[config.mk]
export PLATFORM = asap7
export DESIGN_NAME = regfile_mp
export DESIGN_NICKNAME = d
export VERILOG_FILES = /design/src/rtl/regfile_mp.sv
export SDC_FILE = /design/constraint.sdc
export NUM_CORES = 2
export LEC_CHECK = 0
export BUFFER_PORTS_ARGS = -buffer_cell BUFx4_ASAP7_75t_R
export CORE_MARGIN = 1
export CORE_UTILIZATION = 35
export CORNER = TC
export DETAILED_ROUTE_END_ITERATION = 7
export GPL_TIMING_DRIVEN = 0
export PLACE_DENSITY_LB_ADDON = 0.12
export SYNTH_ARGS = -nofsm -noshare
export SYNTH_HDL_FRONTEND = slang
export SYNTH_SLANG_ARGS = --single-unit
export TNS_END_PERCENT = 20
[constraint.sdc]
# times in ps, capacitances in fF
create_clock -name clk -period 860 [get_ports clk]
set_input_delay 129 -clock clk [delete_from_list [all_inputs] [get_ports clk]]
set_output_delay 129 -clock clk [all_outputs]
set_load 2 [all_outputs]
[src/rtl/regfile_mp.sv]
// -----------------------------------------------------------------------------
// regfile_mp
//   Multi-ported register file with two combinational read ports, two write
//   ports (port 1 has priority on an address collision) and a pending-write
//   scoreboard. After reset, a self-clearing sequence walks every entry and
//   zeroes it. The block accepts traffic only once that sequence has finished.
//   Register 0 is hardwired to zero and is never busy.
//
// Parameters
//   XLEN   data width of each register
//   NREGS  register count (power of two, >= 4)
//
// Ports
//   clk, rst                      clock, synchronous active-high reset
//   rd_addr_a/b -> rd_data_a/b    combinational reads with write bypass
//   wr0_en/addr/data              write port 0
//   wr1_en/addr/data              write port 1 (wins over port 0)
//   iss_en/iss_addr               mark a register as pending write
//   busy_a/b                      pending status of the read addresses
//   ready                         clear sequence done, block accepts traffic
// -----------------------------------------------------------------------------
module regfile_mp #(
  parameter int XLEN  = 32,
  parameter int NREGS = 32,
  localparam int AW   = $clog2(NREGS)
) (
  input  logic            clk,
  input  logic            rst,
  input  logic [AW-1:0]   rd_addr_a,
  input  logic [AW-1:0]   rd_addr_b,
  output logic [XLEN-1:0] rd_data_a,
  output logic [XLEN-1:0] rd_data_b,
  input  logic            wr0_en,
  input  logic [AW-1:0]   wr0_addr,
  input  logic [XLEN-1:0] wr0_data,
  input  logic            wr1_en,
  input  logic [AW-1:0]   wr1_addr,
  input  logic [XLEN-1:0] wr1_data,
  input  logic            iss_en,
  input  logic [AW-1:0]   iss_addr,
  output logic            busy_a,
  output logic            busy_b,
  output logic            ready
);

  localparam logic [0:0] CLEAR = 1'b0;
  localparam logic [0:0] RUN   = 1'b1;

  logic [0:0]      r_state;
  logic [AW-1:0]   r_ptr;
  logic [NREGS-1:0] r_pend;
  logic [XLEN-1:0] r_regs [NREGS];

  logic w_ready;
  logic w_wr0_ok;
  logic w_wr1_ok;
  logic w_iss_ok;

  assign w_ready  = (r_state == RUN);
  assign ready    = w_ready;

  // Every write/issue is qualified by RUN and by a non-zero address, which
  // is what keeps register 0 constant and never pending.
  assign w_wr0_ok = w_ready && wr0_en && (wr0_addr != '0);
  assign w_wr1_ok = w_ready && wr1_en && (wr1_addr != '0);
  assign w_iss_ok = w_ready && iss_en && (iss_addr != '0);

  // Read value seen by a port: bypass from an in-flight write (port 1 first),
  // otherwise the stored entry. Zero before ready and for address 0.
  function automatic logic [XLEN-1:0] read_mux(input logic [AW-1:0] addr);
    logic [XLEN-1:0] v;
    v = '0;
    if (w_ready && (addr != '0)) begin
      if (w_wr1_ok && (wr1_addr == addr))      v = wr1_data;
      else if (w_wr0_ok && (wr0_addr == addr)) v = wr0_data;
      else                                     v = r_regs[addr];
    end
    return v;
  endfunction

  // A register being written this cycle is not reported busy, matching the
  // bypassed data the same port is returning.
  function automatic logic busy_of(input logic [AW-1:0] addr);
    logic hit;
    hit = (w_wr1_ok && (wr1_addr == addr)) || (w_wr0_ok && (wr0_addr == addr));
    return w_ready && (addr != '0) && r_pend[addr] && !hit;
  endfunction

  always_comb begin
    rd_data_a = read_mux(rd_addr_a);
    rd_data_b = read_mux(rd_addr_b);
    busy_a    = busy_of(rd_addr_a);
    busy_b    = busy_of(rd_addr_b);
  end

  // Control: state, clear pointer and scoreboard.
  always_ff @(posedge clk) begin
    if (rst) begin
      r_state <= CLEAR;
      r_ptr   <= '0;
      r_pend  <= '0;
    end else if (r_state == CLEAR) begin
      r_ptr <= r_ptr + AW'(1);
      if (r_ptr == AW'(NREGS - 1)) r_state <= RUN;
    end else begin
      // Clears first, set last: an issue in the same cycle as a write to the
      // same register leaves it pending.
      if (w_wr0_ok) r_pend[wr0_addr] <= 1'b0;
      if (w_wr1_ok) r_pend[wr1_addr] <= 1'b0;
      if (w_iss_ok) r_pend[iss_addr] <= 1'b1;
    end
  end

  // Storage: zeroed entry by entry during CLEAR; the port 1 assignment comes
  // last so it overrides port 0 on a shared address.
  always_ff @(posedge clk) begin
    if (r_state == CLEAR) begin
      r_regs[r_ptr] <= '0;
    end else begin
      if (w_wr0_ok) r_regs[wr0_addr] <= wr0_data;
      if (w_wr1_ok) r_regs[wr1_addr] <= wr1_data;
    end
  end

endmodule

==> impl_metrics.ini <==
[job]
maxCapViolCount = 1

[synth]
async_reset_ff_share_pct = 0
synthDistinctLibCells = 51
syn_inst = 9226
syn_area_per_cell_um2 = 0.1164
synth_common_cells = 1697 x AO21x1, 1061 x DFFHQNx1, 964 x NOR2x1, 947 x AND2x2, 844 x BUFx2
yosysWarnings = 1
synth_top_cell_by_area = DFFHQNx1
synthesis.nets = 9320
synth.most_common_cell = AO21x1
synth_top_area_share_pct = 28.80
yosysSeqAreaShare_pct = 28.80
synthFlopType = DFFHQNx1
ys_seq_elements = 1061
synth_area_mm2 = 0.001074
yosys-top-cells-area = DFFHQNx1 29%, AO21x1 14%, NOR2x1 7.9%

[critical_path]
critPathSlowestCell = BUFx2
cp_data_arrival_time_ps = 705
startpoint_type = input port
cp.required_ps = 731
path_cells = BUFx4 > OR5x2 > AND3x2 > BUFx6f > BUFx6f > NAND2x2 > AND3x4 > BUFx2 > AO21x1 > BUFx4
slowest_delay_ps = 75
crit_type = input port to output pin
end_kind = output pin
path_max_fanout = 10

[routing]
m2_length_mm = 21.35
drc_errors = 0
vias = 121000
ant_nets = 0
m3_length_mm = 30.88
drt_iter0_markers = 4558
routed_wl_mm = 80.27
wl_m4_mm = 16.95
via_per_inst = 11.97
first_pass_iters = 6
post_drt_wl_per_cell_um = 7.942

[clocking]
postCtsSetupRepairBufs = 0
hold_buffers = 0
htree_levels = 3
ctsResizeCount = 0
clkTransAtPathRegs_ps = 15
clock_latency_ps = 112
cts_tree = done
clock-sinks = 1061
clockBufferDepth = 3
cts-root-buf = BUFx16f
cts_buffers = 69

[global_route]
grt_pass1_wl_mm = 94.81
grt_max_degree = 24
overflow = 0
grtUsageTotal_pct = 27.63
grt_pass1_vias = 86930

[outcome]
status = finished with violations
violations = max-capacitance violations

[sta]
fin_crit_sh_pct = 96.94
worst_slew_pin_slew_ps = 265.3
clock_skew_ps = 10.81
setup_viol = 0
slew_headroom_pct = 17.11
period_needed_ps = 833.7
finalSetupTns_ps = 0
rsz0062_at_grt = false
fin_ws_ps = 26.34
whs_ps = 45.63
hold_viol = 0
max_freq_mhz = 1200
maxSlewViolCount = 0

[floorplanning]
start_util_pct = 35.23
io_pins = 161
rows = 204
core_area_mm2 = 0.003049
die_x_um = 57.40
die_area_mm2 = 0.003294
die_y_um = 57.40

[min_path]
holdCritPathClass = input port to register

[power_and_ir_drop]
vdd_drop_max_mv = 2.080
p_leak_nw = 1198
powerDensity_mw_per_mm2 = 3879

[placed_design]
port_buffers = 142
hpwlAfterDp_mm = 57.65
placed_cells = 9982
gp_congestion = 0.8439
place_ws_ps = 47.30

[final_layout]
utilization_pct = 37.59
fin_cells = 10110
drive_gt1_share_pct = 37.81
multi_input_area_um2 = 662.1
final_nets = 9533
regArea_um2 = 309.4
fillers = 15500
syn2layout_area_growth_pct = 6.695
diodes = 0
[flip-flops by register name, summed over array words and instances (netlist names)]
register / count
r_regs: 1024
r_ptr: 5
ready: 1
r_pend: 31
[worst paths after layout]
check / start / to / slack, ps / depth (start not counted)
max: wr0_addr[2] / rd_data_a[12] / 26 / 10
min: rst / r_pend[31] / 46 / 2
max reg2reg: ready / r_regs[18][29] / 221 / 9
min reg2reg: r_regs[8][26] / r_regs[8][26] / 53 / 1
[layout make-up]
| cell class | count | area share, % |
|---|---|---|
| plain buffers | 1011 | 7.039 |
| clock buffers | 106 | 3.218 |
| clock inverters | 19 | 0.2303 |
| inverters | 501 | 1.915 |
| multi-input cells | 6653 | 57.77 |
| flip-flops and latches | 1061 | 27.00 |
| well taps | 614 | 1.562 |
| repair buffers | 142 | 1.265 |
[stage by stage]
stage,total power [mW],instance area [um2]
after floorplan,2.496,1074
after global placement,2.790,1106
after detailed placement,2.793,1106
after CTS,4.333,1146
after global routing,4.422,1146
final,4.446,1146
[worst max-delay path: cells and delay by family]
| family | cells | cell delay, ps |
|---|---|---|
| simple gates | 4 | 244 |
| compound gates | 1 | 48 |
| buf+inv | 5 | 215 |
[cell usage in the layout, fill, tap and decap left out, types with 74 or more instances in the layout]
cell type     n
AO221x1      85
OR2x2        92
OA211x2     681
AO22x1      155
AO21x1     1697
OR3x1       229
BUFx24       74
AO21x2      133
AOI21x1     207
DFFHQNx1   1061
BUFx2       847
OA21x2      134
AND2x2      947
NOR2x1      964
BUFx4       143
NAND2x1     664
BUFx3        97
INVx1       500
OA222x2     192
[layer usage]
metal / GRT usage (%) / share of wire [%] / vias to the layer above
M7: 0.8849 / 0.46 / -
M6: 4.101 / 2.6 / 123
M5: 16.87 / 11 / 1193
M4: 24.15 / 21 / 5332
M3: 46.43 / 38 / 18180
M2: 48.31 / 27 / 63510
M1: - / - / 32670
[cell families after synthesis]
kind of cell           after synthesis  share of synthesized area (%)
flip-flops                        1061                          28.80
AND/OR/NAND/NOR                   3097                          25.65
buffers and inverters             1512                          9.554
XOR/XNOR                            23                         0.3434
AO/OA/AOI/OAI                     3533                          35.65
[report_power, final]
part / switching (mW) / leakage, nW / total (mW) / internal, mW
combinational: 0.543 / 905 / 0.941 / 0.397
sequential: 0.180 / 231 / 1.88 / 1.70
clock: 0.657 / 61.5 / 1.62 / 0.966
(Power assumes the default switching activity.)
